`config.mk`:
```
export PLATFORM = asap7
export DESIGN_NAME = ethernet_icmp_header_parser
export DESIGN_NICKNAME = d
export VERILOG_FILES = /design/src/rtl/ethernet_icmp_header_parser_pkg.sv /design/src/rtl/ethernet_icmp_seed_sum.sv /design/src/rtl/ethernet_icmp_header_parser.sv
export SDC_FILE = /design/constraint.sdc
export NUM_CORES = 1
export LEC_CHECK = 0
export BUFFER_PORTS_ARGS = -buffer_cell BUFx2_ASAP7_75t_R
export CORE_ASPECT_RATIO = 0.5
export CORE_MARGIN = 2
export CORE_UTILIZATION = 40
export CORNER = BC
export CTS_BUF_LIST = BUFx8_ASAP7_75t_R
export DETAILED_ROUTE_END_ITERATION = 10
export SLEW_MARGIN = 5
export SYNTH_ARGS = -nofsm -noshare
export SYNTH_HDL_FRONTEND = slang
export SYNTH_HIERARCHICAL = 1
export SYNTH_MINIMUM_KEEP_SIZE = 0
export SYNTH_SLANG_ARGS = --single-unit
export TNS_END_PERCENT = 1
```
`constraint.sdc`:
```
# times in ps, capacitances in fF
create_clock -name i_clk -period 360 [get_ports i_clk]
set_input_delay 72 -clock i_clk [delete_from_list [all_inputs] [get_ports i_clk]]
set_output_delay 72 -clock i_clk [all_outputs]
set_load 1 [all_outputs]
```
`src/rtl/ethernet_icmp_header_parser_pkg.sv`:
```
// Shared constants, state encoding and byte/word helpers for the ICMP header parser.
// Byte k of a 64-bit beat sits at tdata[8k+7:8k]; byte 0 is first on the wire.
package ethernet_icmp_header_parser_pkg;

  localparam logic [15:0] ETH_TYPE_IPV4    = 16'h0800;
  localparam logic [7:0]  IPV4_VER_IHL     = 8'h45;
  localparam logic [7:0]  IP_PROTO_ICMP    = 8'h01;
  localparam logic [7:0]  ICMP_ECHO_REQ    = 8'd8;
  localparam logic [7:0]  ICMP_ECHO_CODE   = 8'd0;

  localparam logic [2:0]  HDR_BEAT_FIRST   = 3'd0;
  localparam logic [2:0]  HDR_BEAT_ETHTYPE = 3'd1;
  localparam logic [2:0]  HDR_BEAT_PROTO   = 3'd2;
  localparam logic [2:0]  HDR_BEAT_ICMP    = 3'd4;
  localparam logic [2:0]  BEAT_CNT_MAX     = 3'd5;

  localparam logic [7:0]  KEEP_ALL         = 8'hFF;

  typedef enum logic [1:0] {
    IDLE    = 2'd0,
    PAYLOAD = 2'd1,
    DROP    = 2'd2,
    TAIL    = 2'd3
  } state_t;

  function automatic logic [7:0] beat_byte(input logic [63:0] data, input logic [2:0] idx);
    beat_byte = data[{idx, 3'b000} +: 8];
  endfunction

  // Network-order 16-bit word k of a beat: {byte 2k, byte 2k+1}.
  function automatic logic [15:0] beat_word(input logic [63:0] data, input logic [1:0] k);
    beat_word = {beat_byte(data, {k, 1'b0}), beat_byte(data, {k, 1'b1})};
  endfunction

endpackage

```
`src/rtl/ethernet_icmp_seed_sum.sv`:
```
// Beat-4 seed adder: sums the ICMP type/code, checksum and identifier words
// (frame bytes 34..39 = beat bytes 2..7) into a 21-bit partial sum.
module ethernet_icmp_seed_sum
  import ethernet_icmp_header_parser_pkg::*;
#(
  parameter bit ZERO_CSUM_FIELD = 1'b1
) (
  input  logic [63:0] i_tdata,
  output logic [20:0] o_sum
);

  logic [15:0] w_type_code;
  logic [15:0] w_csum;
  logic [15:0] w_ident;

  assign w_type_code = beat_word(i_tdata, 2'd1);
  // The checksum field is treated as zero so the downstream accumulator can compute it.
  assign w_csum      = ZERO_CSUM_FIELD ? 16'h0000 : beat_word(i_tdata, 2'd2);
  assign w_ident     = beat_word(i_tdata, 2'd3);

  assign o_sum = {5'd0, w_type_code} + {5'd0, w_csum} + {5'd0, w_ident};

endmodule

```
`src/rtl/ethernet_icmp_header_parser.sv`:
```
// Qualifies Ethernet/IPv4(IHL=5)/ICMP frames on a 64-bit RX stream and drives the
// checksum accumulator's valid window, beat-4 seed sum and beat-5 seed strobe.
module ethernet_icmp_header_parser
  import ethernet_icmp_header_parser_pkg::*;
#(
  parameter bit ECHO_ONLY       = 1'b1,
  parameter bit ZERO_CSUM_FIELD = 1'b1,
  parameter int CNT_W           = 16
) (
  input  logic             i_clk,
  input  logic             i_reset,
  input  logic [63:0]      i_rx_axis_tdata,
  input  logic             i_rx_axis_tvalid,
  input  logic             i_rx_axis_tlast,
  input  logic [7:0]       i_rx_axis_tkeep,
  output logic             o_icmp_valid,
  output logic [20:0]      o_icmp_crc_part1,
  output logic             o_icmp_crc_part1_ready,
  output logic [7:0]       o_icmp_type,
  output logic [7:0]       o_icmp_code,
  output logic [CNT_W-1:0] o_icmp_cnt,
  output logic [CNT_W-1:0] o_drop_cnt
);

  state_t           r_state;
  state_t           w_state_nxt;
  logic [2:0]       r_beat_cnt;
  logic [2:0]       w_beat_cnt_nxt;
  logic [2:0]       w_beat_cnt_inc;
  logic             r_ok;
  logic             r_pending;
  logic             r_icmp_valid;
  logic [20:0]      r_part1;
  logic [7:0]       r_type;
  logic [7:0]       r_code;
  logic [CNT_W-1:0] r_icmp_cnt;
  logic [CNT_W-1:0] r_drop_cnt;

  logic [20:0]      w_seed_sum;
  logic [15:0]      w_ethtype;
  logic [7:0]       w_icmp_type;
  logic [7:0]       w_icmp_code;
  logic             w_beat_ok;
  logic             w_hdr_ok;
  logic             w_hdr_beat;
  logic             w_seed_load;
  logic             w_drop_evt;
  logic             w_payload_beat;

  ethernet_icmp_seed_sum #(
    .ZERO_CSUM_FIELD (ZERO_CSUM_FIELD)
  ) u_seed_sum (
    .i_tdata (i_rx_axis_tdata),
    .o_sum   (w_seed_sum)
  );

  assign w_ethtype      = beat_word(i_rx_axis_tdata, 2'd2);
  assign w_icmp_type    = beat_byte(i_rx_axis_tdata, 3'd2);
  assign w_icmp_code    = beat_byte(i_rx_axis_tdata, 3'd3);
  assign w_beat_cnt_inc = (r_beat_cnt >= BEAT_CNT_MAX) ? BEAT_CNT_MAX : (r_beat_cnt + 3'd1);
  assign w_hdr_beat     = i_rx_axis_tvalid && ((r_state == IDLE) || (r_state == TAIL));

  // Per-beat header field check, selected by the beat index.
  always_comb begin
    w_beat_ok = 1'b1;
    case (r_beat_cnt)
      HDR_BEAT_ETHTYPE: w_beat_ok = (w_ethtype == ETH_TYPE_IPV4) &&
                                    (beat_byte(i_rx_axis_tdata, 3'd6) == IPV4_VER_IHL);
      HDR_BEAT_PROTO:   w_beat_ok = (beat_byte(i_rx_axis_tdata, 3'd7) == IP_PROTO_ICMP);
      HDR_BEAT_ICMP:    w_beat_ok = (i_rx_axis_tkeep == KEEP_ALL) &&
                                    (!ECHO_ONLY || ((w_icmp_type == ICMP_ECHO_REQ) &&
                                                    (w_icmp_code == ICMP_ECHO_CODE)));
      default:          w_beat_ok = 1'b1;
    endcase
  end

  // Beat 0 restarts the sticky flag; later header beats can only clear it.
  assign w_hdr_ok = (r_beat_cnt == HDR_BEAT_FIRST) ? w_beat_ok : (r_ok && w_beat_ok);

  always_comb begin
    w_state_nxt    = r_state;
    w_beat_cnt_nxt = r_beat_cnt;
    w_seed_load    = 1'b0;
    w_drop_evt     = 1'b0;
    w_payload_beat = 1'b0;
    case (r_state)
      // TAIL holds for one cycle; a beat accepted in it is beat 0 of the next frame.
      IDLE, TAIL: begin
        w_state_nxt = IDLE;
        if (i_rx_axis_tvalid) begin
          if (r_beat_cnt == HDR_BEAT_ICMP) begin
            w_beat_cnt_nxt = w_beat_cnt_inc;
            if (w_hdr_ok && !i_rx_axis_tlast) begin
              w_state_nxt = PAYLOAD;
              w_seed_load = 1'b1;
            end else if (i_rx_axis_tlast) begin
              w_drop_evt     = 1'b1;
              w_beat_cnt_nxt = 3'd0;
            end else begin
              w_state_nxt = DROP;
            end
          end else if (i_rx_axis_tlast) begin
            w_drop_evt     = 1'b1;
            w_beat_cnt_nxt = 3'd0;
          end else begin
            w_beat_cnt_nxt = w_beat_cnt_inc;
          end
        end else begin
          w_beat_cnt_nxt = r_beat_cnt;
        end
      end
      PAYLOAD: begin
        if (i_rx_axis_tvalid) begin
          w_payload_beat = 1'b1;
          if (i_rx_axis_tlast) begin
            w_state_nxt    = TAIL;
            w_beat_cnt_nxt = 3'd0;
          end else begin
            w_beat_cnt_nxt = w_beat_cnt_inc;
          end
        end else begin
          w_state_nxt = PAYLOAD;
        end
      end
      DROP: begin
        if (i_rx_axis_tvalid && i_rx_axis_tlast) begin
          w_state_nxt    = IDLE;
          w_drop_evt     = 1'b1;
          w_beat_cnt_nxt = 3'd0;
        end else if (i_rx_axis_tvalid) begin
          w_beat_cnt_nxt = w_beat_cnt_inc;
        end else begin
          w_state_nxt = DROP;
        end
      end
      default: begin
        w_state_nxt    = IDLE;
        w_beat_cnt_nxt = 3'd0;
      end
    endcase
  end

  always_ff @(posedge i_clk) begin
    if (i_reset) begin
      r_state    <= IDLE;
      r_beat_cnt <= 3'd0;
    end else begin
      r_state    <= w_state_nxt;
      r_beat_cnt <= w_beat_cnt_nxt;
    end
  end

  always_ff @(posedge i_clk) begin
    if (i_reset) begin
      r_ok         <= 1'b0;
      r_pending    <= 1'b0;
      r_icmp_valid <= 1'b0;
      r_part1      <= 21'd0;
      r_type       <= 8'd0;
      r_code       <= 8'd0;
      r_icmp_cnt   <= {CNT_W{1'b0}};
      r_drop_cnt   <= {CNT_W{1'b0}};
    end else begin
      if (w_hdr_beat) begin
        r_ok <= w_hdr_ok;
      end
      if (w_seed_load) begin
        r_pending <= 1'b1;
      end else if (w_payload_beat) begin
        r_pending <= 1'b0;
      end
      // Seed and captured type/code stay put until the next qualifying frame.
      if (w_seed_load) begin
        r_part1    <= w_seed_sum;
        r_type     <= w_icmp_type;
        r_code     <= w_icmp_code;
        r_icmp_cnt <= r_icmp_cnt + {{(CNT_W-1){1'b0}}, 1'b1};
      end
      if (w_drop_evt) begin
        r_drop_cnt <= r_drop_cnt + {{(CNT_W-1){1'b0}}, 1'b1};
      end
      r_icmp_valid <= (w_state_nxt == PAYLOAD) || (w_state_nxt == TAIL);
    end
  end

  assign o_icmp_valid           = r_icmp_valid;
  assign o_icmp_crc_part1       = r_part1;
  // Combinational so the strobe lines up with beat 5 on the bus even after tvalid gaps.
  assign o_icmp_crc_part1_ready = r_pending & i_rx_axis_tvalid;
  assign o_icmp_type            = r_type;
  assign o_icmp_code            = r_code;
  assign o_icmp_cnt             = r_icmp_cnt;
  assign o_drop_cnt             = r_drop_cnt;

endmodule

```
==> metrics.csv, run 1 <==
metric,value,unit
grt_overflow,0,
worstSetupStartpoint,i_rx_axis_tdata[51],
wl,1502,um
syn_area_per_cell,0.1246,sq um
yosysTopAreaCellShare,33.49,%
run_status,"complete, no violations",
hpwl,1219,um
start_util,41.06,%
finalHoldViolCount,0,
hp-class,flop to flop,
path_clk_slew,13,ps
synth_ff_type,DFFHQNx1,
yosys_warnings,33,
tightest_slew,89.07,ps
finClkSkew,2.350,ps
die_y,13.10,um
critPathArrivalTime,311,ps
hp-start,o_icmp_type[3],
cts_made_buffers,9,
instances_no_fill,728,
cts_root_buf,BUFx8,
critPathLaunchType,input pin,
p_per_area,9026,nW/um^2
period_share,78.68,%
die_w,22.19,um
yosys.area.top_type,DFFHQNx1,
required,387,ps
synth.distinct_cells,46,
numClockSinks,76,
cts_htree_levels,3,
nNetsFinal,735,
ys_seq_elements,76,
grt_max_degree,29,
insertedDiodeCount,0,
slew-limit-headroom,72.17,%
grt_pass1_wl,2323,um
gp_congestion,0.5383,
multi_input_area,38.21,sq um
port_buffers,130,
fmax,3530,MHz
grt_usage,6.193,%
ctsHoldBuffers,0,
setup_viol,0,
die-area,290.6,sq um
pin_count,147,
tritoncts,done,
drtIter0Drc,122,
fill_cells,923,
ir_drop,3.060,mV
p_leak,52.15,nW
rsz0062_at_grt,no,
tns,0,ps
drive_above_1_share,44.56,%
core_region_area,161.2,sq um
slew_viol_final,0,
max-cap-violations,0,
drtAntennaViolNets,0,
ys_async_sr_fraction,0,%
min_period,283.3,ps
clk_path_buf_depth,2,
postCtsSetupBuffers,0,
post_drt_wl_per_cell,2.063,um
vias,5013,
place_inst,713,
cp-end-kind,flop,
clkLatencyLatePin,40,ps
ys_seq_area_share,33.49,%
yosys-top-cells-count,"86 x INVx1, 76 x DFFHQNx1, 43 x AND3x1",
cp_max_fo,14,
syn-cell-area,66.18,sq um
r2r_start,r_beat_cnt[2],
syn_to_final_growth,18.90,%
firstDrtPassIters,3,
synth.area.top_cells,"DFFHQNx1 33%, OA211x2 6.0%, AND3x1 5.7%",
yosysMostFrequentCell,INVx1,
viasPerCell,6.886,
synth_cells,531,
row_count,33,
ctsResizeCount,0,
drcViolationCount,0,
grt_pass1_vias,4647,
crit_type,input pin to flop,
seqCellArea,22.16,sq um
==> area by class of cell <==
type	instances	share of cell area [%]
Tap cell	66	2.446
Sequential cell	76	28.16
Inverter	87	4.855
Tie cell	4	0.2223
Clock inverter	5	0.4447
Clock buffer	10	2.223
Timing Repair Buffer	136	13.08
Multi-Input combinational cell	344	48.56
==> registers in the layout (all words and copies together), names as in the netlist <==
| register | count |
|---|---|
| o_icmp_crc_part1 | 21 |
| o_drop_cnt | 16 |
| o_icmp_cnt | 16 |
| o_icmp_code | 8 |
| o_icmp_type | 8 |
| r_beat_cnt | 3 |
| o_icmp_valid | 1 |
| r_ok | 1 |
| r_pending | 1 |
| r_state | 1 |
==> path summary, 6_finish.rpt <==
kind                         end  slack, ps  depth (start not counted)
setup / recovery   o_icmp_cnt[4]         77                          9
hold / removal    o_icmp_type[3]         38                          1
setup reg to reg   o_icmp_cnt[4]         97                          8
hold reg to reg   o_icmp_type[3]         38                          1
==> metrics by stage <==
stage	utilization, %	setup slack (ps)	hold slack, ps	area (sq um)	power (W)
4_1_cts	48.82	78.64	37.71	78.69	0.0007147
3_3_place_gp	47.52	36.86	36.53	76.59	0.0004689
2_1_floorplan	-	82.42	35.15	66.31	0.0004390
6_report	48.82	76.75	37.85	78.69	0.0007103
5_1_grt	48.82	71.61	38.72	78.69	0.0007305
3_5_place_dp	47.52	36.27	37.04	76.59	0.0004694
==> placed cells by master (no fill, tap or decap), drive strengths merged, types with 4 or more instances in the layout <==
cell type / synthesis / routed
AND2: 27 / 27
AND3: 44 / 44
AND4: 7 / 7
AO21: 32 / 32
AO211: 7 / 7
AO221: 10 / 10
AOI21: 5 / 5
AOI211: 5 / 5
BUF: 23 / 146
DFFHQN: 76 / 76
INV: 87 / 92
MAJ: 8 / 8
NAND2: 42 / 42
NOR2: 5 / 5
OA21: 9 / 9
OA211: 34 / 34
OAI21: 10 / 10
OR2: 14 / 14
OR3: 16 / 16
OR4: 17 / 17
OR5: 5 / 5
TIELO: 1 / 4
XNOR2: 12 / 12
XOR2: 25 / 25
==> routing by layer <==
metal  vias up  share of wire [%]  wire length [um]  GRT usage, %
M7           -                  0                 0             0
M6           0                  0                 0             0
M5           2                6.6                99         2.359
M4          94                7.3               110         2.469
M3         244                 43               643         11.50
M2        2616                 43               649         14.02
M1        2057                  -                 -             -
==> where the power goes <==
| part | internal [W] | total (W) | switching, W |
|---|---|---|---|
| Sequential | 0.000321 | 0.000323 | 0.00000217 |
| Combinational | 0.0000738 | 0.000136 | 0.0000619 |
| Clock | 0.000132 | 0.000252 | 0.000120 |
| Total | 0.000526 | 0.000710 | 0.000184 |
==> logic make-up after synthesis <==
logic type / share of synthesized area (%)
AND/OR/NAND/NOR: 24.74
other: 0.06609
buffers and inverters: 8.702
AO/OA/AOI/OAI: 22.05
adder cells (fa/ha/maj): 1.895
XOR/XNOR: 9.055
flip-flops: 33.49
==> critical path, stage by stage <==
cell,delay [ps]
BUFx2,22
OR3x1,25
OR5x1,38
OR4x1,30
OA21x2,21
AO211x2,36
BUFx3,31
OA21x2,21
AOI211x1,10
No activity file was read; power rests on OpenSTA's default activity.
==> run 2: changes to the inputs <==
- PLACE_DENSITY: not set -> 0.67
- clock period: 360 -> 230 ps (I/O delays scaled with it)
==> run 2 against run 1 <==
  * The run now ends with negative setup slack unresolved
  * Critical path type is now flop to flop
  * Utilization grew 4.0 points
  * Die area stayed put
  * Power increased by 58%
  * Via count increased by 5.1%
  * Critical endpoint is now o_icmp_cnt[13]
==> metrics.csv, run 2 (synthesized netlist as in run 1, its figures left out) <==
metric,value,unit,change
run_status,finished with violations,,
violations,negative setup slack,,
seqCellArea,22.16,sq um,unchanged
largest_reg_flops,21,,unchanged
crit_type,flop to flop,,
rrSetupSlack,-0.8,ps,-97 ps
hp-class,input pin to flop,,
path_clk_slew,13,ps,about the same
fill_cells,887,,-3.9%
tritoncts,done,,
reg2regPathDepth,7,,-1
insertedDiodeCount,0,,unchanged
r2r_end,o_icmp_cnt[13],,
syn_to_final_growth,28.57,%,
p_switching,0.0002902,W,+58%
die_w,22.19,um,unchanged
p_per_area,13180,nW/um^2,+46%
place_area,82.41,sq um,+7.6%
finalHoldViolCount,0,,unchanged
cp-end-kind,flop,,
ctsHoldBuffers,0,,unchanged
grt_pass1_vias,5001,,+7.6%
die-area,290.6,sq um,unchanged
p_int,0.0008317,W,+58%
firstDrtPassIters,4,,+1
pin_count,147,,unchanged
drive_above_1_share,50.34,%,+5.8 points
clockPowerShare,33.1,%,-2.3 points
cts_made_buffers,9,,unchanged
hp-start,i_reset,,
timing.final.ws_setup,-0.7710,ps,-77.52 ps
slew_viol_final,0,,unchanged
grt_pass1_wl,2360,um,+1.6%
whs_path_depth,2,,+1
viasPerCell,6.596,,-4.2%
core_region_area,161.2,sq um,unchanged
instances_no_fill,799,,+9.8%
wl,1509,um,+0.47%
cp_max_fo,5,,-9
die_y,13.10,um,unchanged
seq_power_share,45.0,%,-0.5 points
multi_input_area,38.33,sq um,+0.31%
required,266,ps,-121 ps
grt_overflow,0,,unchanged
row_count,33,,unchanged
post_drt_wl_per_cell,1.889,um,-8.5%
port_buffers,130,,unchanged
cts_root_buf,BUFx8,,
pwr-share-comb,22.0,%,+2.9 points
fmax,4333,MHz,
setup_viol,1,,+1
grt_usage,6.214,%,+0.021 points
drtAntennaViolNets,0,,unchanged
fin_area,85.09,sq um,+8.1%
drcViolationCount,0,,unchanged
r2r_start,o_icmp_cnt[1],,
start_util,41.06,%,unchanged
cts_htree_levels,3,,unchanged
min_to,r_pending,,
critPathArrivalTime,267,ps,-43 ps
grt_max_degree,30,,+3.4%
ir_drop,5.607,mV,+83%
numClockSinks,76,,unchanged
final_common_cell,BUFx2,,
rsz0062_at_grt,yes,,
slew-limit-headroom,82.97,%,+11 points
tns,-0.7710,ps,-0.7710 ps
p_leak,59.42,nW,+14%
vias,5270,,+5.1%
max-cap-violations,0,,unchanged
gp_congestion,0.5561,,+3.3%
critPathLaunchType,flop,,
nNetsFinal,806,,+9.7%
finClkSkew,2.786,ps,+0.4360 ps
clk_path_buf_depth,2,,unchanged
swShare,25.86,%,-0.039 points
clkLatencyLatePin,41,ps,about the same
min_period,230.8,ps,
final_cell_mix,"131 x BUFx2, 86 x INVx1, 76 x DFFHQNx1, 69 x BUFx3, 43 x AND3x1",,
period_share,100.3,%,
tightest_slew,54.50,ps,-34.57 ps
hpwl,1256,um,+3.0%
place_inst,780,,+9.4%
drtIter0Drc,110,,-9.8%
## run 2: cell types whose count changed in the layout (fill, tap and decap cells not counted), moves of 2 or more
cell and delta:
BUFx3 +68, NAND2x1 -2, INVx3 +2, NAND2x2 +2
## run 2: layer usage
metal  vias to the layer above  GRT usage, %  wire length (um)  share of wire (%)
M3                         273         12.32               682                 45
M4                          93         2.576               133                8.8
M7                           -             0                 0                  0
M2                        2705         13.21               586                 39
M5                           0         2.230               105                7.0
M1                        2199             -                 -                  -
M6                           0             0                 0                  0
## run 2: how the worst max path moves through the flow
stage                              from        endpoint  slack (ps)  cells after the start
global route              o_icmp_cnt[1]  o_icmp_cnt[13]          -4                      7
finish                    o_icmp_cnt[1]  o_icmp_cnt[13]        -0.8                      7
global placement    i_rx_axis_tdata[34]   o_icmp_cnt[0]         -39                      9
detailed placement  i_rx_axis_tdata[34]   o_icmp_cnt[0]         -39                      9
CTS                       o_icmp_cnt[1]  o_icmp_cnt[13]         0.5                      7
floorplan              i_rx_axis_tvalid  o_drop_cnt[15]         -14                      8
## run 2: cell type report
type                    instances  share of cell area (%)
tie cells                       4                  0.2056
flip-flops and latches         76                   26.05
clock buffers                   9                   1.851
clock inverters                 6                  0.4626
well taps                      66                   2.262
inverters                      87                   4.507
repair buffers                207                   19.62
multi-input cells             344                   45.05
## run 2: power by group through the flow
stage	Clock [W]	Sequential [W]	Combinational, W
5_1_grt	0.000392	0.000504	0.000258
3_5_place_dp	0	0.000520	0.000246
6_report	0.000371	0.000504	0.000246
4_1_cts	0.000376	0.000505	0.000247
3_3_place_gp	0	0.000520	0.000245
2_1_floorplan	0	0.000521	0.000169
## run 2: per-stage QoR
step	util [%]	total power [W]	setup slack [ps]	hold WS (ps)
floorplan	-	0.0006896	-14.19	35.15
global placement	51.13	0.0007651	-39.06	36.47
detailed placement	51.13	0.0007664	-38.89	36.78
CTS	52.74	0.001129	0.5175	21.42
global route	52.79	0.001153	-4.071	21.60
finish	52.79	0.001122	-0.7710	22.05
## run 2: repair_timing
| action | 4_1_cts | 5_1_grt |
|---|---|---|
| gates cloned | 2 | 0 |
| setup endpoints to repair | 41 | 32 |
| setup buffers | 2 | 0 |
| resized for setup | 5 | 3 |
| pin swaps | 4 | 5 |
## run 2: critical path, stage by stage (launching register included)
cell and delay, ps:
DFFHQNx1 40, OR3x2 27, OR2x2 18, OR5x1 31, OR4x2 36, AOI211x1 28, XNOR2x2 31, AND2x2 14
==> run 3: changes to the inputs <==
- CORE_ASPECT_RATIO: 0.5 -> 0.6
==> run 3 against run 2 <==
  * The run still ends with negative setup slack unresolved
  * Clock skew shrank 0.24 ps
  * Hold slack gained 0.21 ps
  * Non-clock buffer count shrank 2
  * Wire length grew 10%
  * Sequential power is essentially flat
  * Clock power grew 4%
  * Sequential cell count is the same
  * Die area shrank 0.99%
  * Combinational power grew 2%
  * Global-route usage grew 0.64 points
  * Clock-buffer cell count is the same
==> metrics.csv, run 3 (synthesized netlist as in run 1, its figures left out) <==
metric,value,unit,change
wl_m3,687,um,+0.73%
hpwl,1388,um,+11%
fill_cells,850,,-4.2%
p_per_area,13390,nW/um^2,+1.5%
rsz0062_at_grt,yes,,
grt_pass1_vias,4973,,-0.56%
instances_no_fill,803,,+0.50%
drtAntennaViolNets,0,,unchanged
timing.final.ws_setup,-5.805,ps,-5.034 ps
syn_to_final_growth,28.99,%,
gp_congestion,0.5739,,+3.2%
max_stage_delay,39,ps,about the same
place_inst,785,,+0.64%
run_status,finished with violations,,
slew-limit-headroom,79.08,%,-3.9 points
cts_made_buffers,9,,unchanged
crit_chain,"OR3x2, OR2x2, OR5x1, OR4x2, AOI211x1, XNOR2x2, AND2x2",,
drcViolationCount,0,,unchanged
grt_max_degree,71,,+140%
violations,negative setup slack,,
finClkSkew,2.550,ps,-0.2356 ps
grt_overflow,0,,unchanged
die_y,13.96,um,+6.6%
firstDrtPassIters,4,,unchanged
top_layer_used,M5,,
cts_htree_levels,3,,unchanged
clk_path_buf_depth,2,,unchanged
slew_viol_final,0,,unchanged
seqCellArea,22.16,sq um,unchanged
min_period,235.8,ps,+5.034 ps
tightest_slew,66.93,ps,+12.43 ps
post_drt_wl_per_cell,2.067,um,+9.5%
critPathArrivalTime,269,ps,+2 ps
crit_family,simple AND/OR/NAND/NOR gates,,
core_region_area,160.6,sq um,-0.35%
port_buffers,130,,unchanged
m4_wirelength,183,um,+38%
crit_type,flop to flop,,
multi_input_area,38.39,sq um,+0.15%
wl,1660,um,+10%
final_cell_mix,"130 x BUFx2, 84 x INVx1, 76 x DFFHQNx1, 67 x BUFx3, 42 x AND3x1",,
cts_root_buf,BUFx8,,
critPathBufInv,0,,unchanged
numClockSinks,76,,unchanged
insertedDiodeCount,0,,unchanged
p_leak,59.64,nW,+0.38%
cp_max_fo,5,,unchanged
row_count,36,,+9.1%
grt_usage,6.856,%,+0.64 points
largest_reg_flops,21,,unchanged
setup_viol,6,,+5
drive_above_1_share,50.48,%,+0.14 points
ir_drop,8.122,mV,+45%
required,264,ps,-3 ps
critPathLaunchType,flop,,
period_share,102.5,%,+2.2 points
clkLatencyLatePin,41,ps,about the same
cp-end-kind,flop,,
drt-m2-wl,711,um,+21%
vias,5492,,+4.2%
grt_pass1_wl,2584,um,+9.5%
viasPerCell,6.839,,+3.7%
start_util,41.20,%,+0.15 points
die-area,287.7,sq um,-0.99%
pin_count,147,,unchanged
ctsHoldBuffers,0,,unchanged
nNetsFinal,804,,-0.25%
hp-class,input pin to flop,,
final_common_cell,BUFx2,,
rrSetupSlack,-6,ps,-5 ps
path_clk_slew,13,ps,about the same
die_w,20.61,um,-7.1%
tritoncts,done,,
cp_slowest_cell,DFFHQNx1,,
finalHoldViolCount,0,,unchanged
max-cap-violations,0,,unchanged
fmax,4241,MHz,-2.1%
drtIter0Drc,156,,+42%
total_power,0.001143,W,+1.9%
[run 3: changes by cell type in the layout (fill, tap and decap cells not counted), sizes merged]
| cell | before | now |
|---|---|---|
| BUF | 216 | 214 |
[run 3: worst register-to-register path, stage delays in order (launching register included)]
cell	delay (ps)
DFFHQNx1	39
OR3x2	28
OR2x2	21
OR5x1	34
OR4x2	37
AOI211x1	30
XNOR2x2	28
AND2x2	14
[run 3: path summary, 6_finish.rpt]
path | start | end | cells past startpoint
setup reg to reg | o_icmp_cnt[2] | o_icmp_cnt[13] | 7
hold reg to reg | o_icmp_type[3] | o_icmp_type[3] | 1
setup / recovery | o_icmp_cnt[2] | o_icmp_cnt[13] | 7
hold / removal | i_reset | o_icmp_valid | 2
[run 3: final cells by class]
| cell class | count | share of cell area (%) |
|---|---|---|
| multi-input combinational | 344 | 44.97 |
| inverter | 87 | 4.509 |
| clock buffer | 9 | 1.845 |
| clock inverter | 6 | 0.5807 |
| sequential | 76 | 25.96 |
| timing repair buffer | 205 | 19.47 |
| tie | 4 | 0.2050 |
| tap | 72 | 2.459 |
[run 3: timing repair]
| item | CTS | global route |
|---|---|---|
| setup endpoints to repair | 5 | 43 |
| setup buffers | 1 | 2 |
| gates resized for setup | 0 | 3 |
| pin swaps | 4 | 6 |
[run 3: where the power goes]
group | leakage, nW | total, W | internal [W] | switching, W
Clock | 1.73 | 0.000387 | 0.000192 | 0.000195
Sequential | 12.5 | 0.000504 | 0.000502 | 0.00000250
Combinational | 45.4 | 0.000251 | 0.000141 | 0.000110
[run 3: routing by layer]
| metal | track usage (%) | vias up |
|---|---|---|
| M4 | 3.027 | 83 |
| M3 | 12.04 | 341 |
| M7 | 0 | - |
| M2 | 16.60 | 2875 |
| M5 | 1.898 | 0 |
| M1 | - | 2193 |
| M6 | 0 | 0 |
[run 3: through the flow]
step / hold slack, ps / setup WS, ps / util [%] / area (sq um) / TNS, ps
after floorplan: 35.15 / -14.19 / - / 66.67 / -480.1
after global placement: 36.48 / -33.75 / 51.51 / 82.73 / -1482
after detailed placement: 37.41 / -34.98 / 51.51 / 82.73 / -1515
after CTS: 21.62 / -4.498 / 52.85 / 84.88 / -9.083
after global routing: 22.66 / -11.69 / 53.15 / 85.37 / -76.42
final: 22.26 / -5.805 / 53.15 / 85.37 / -18.92
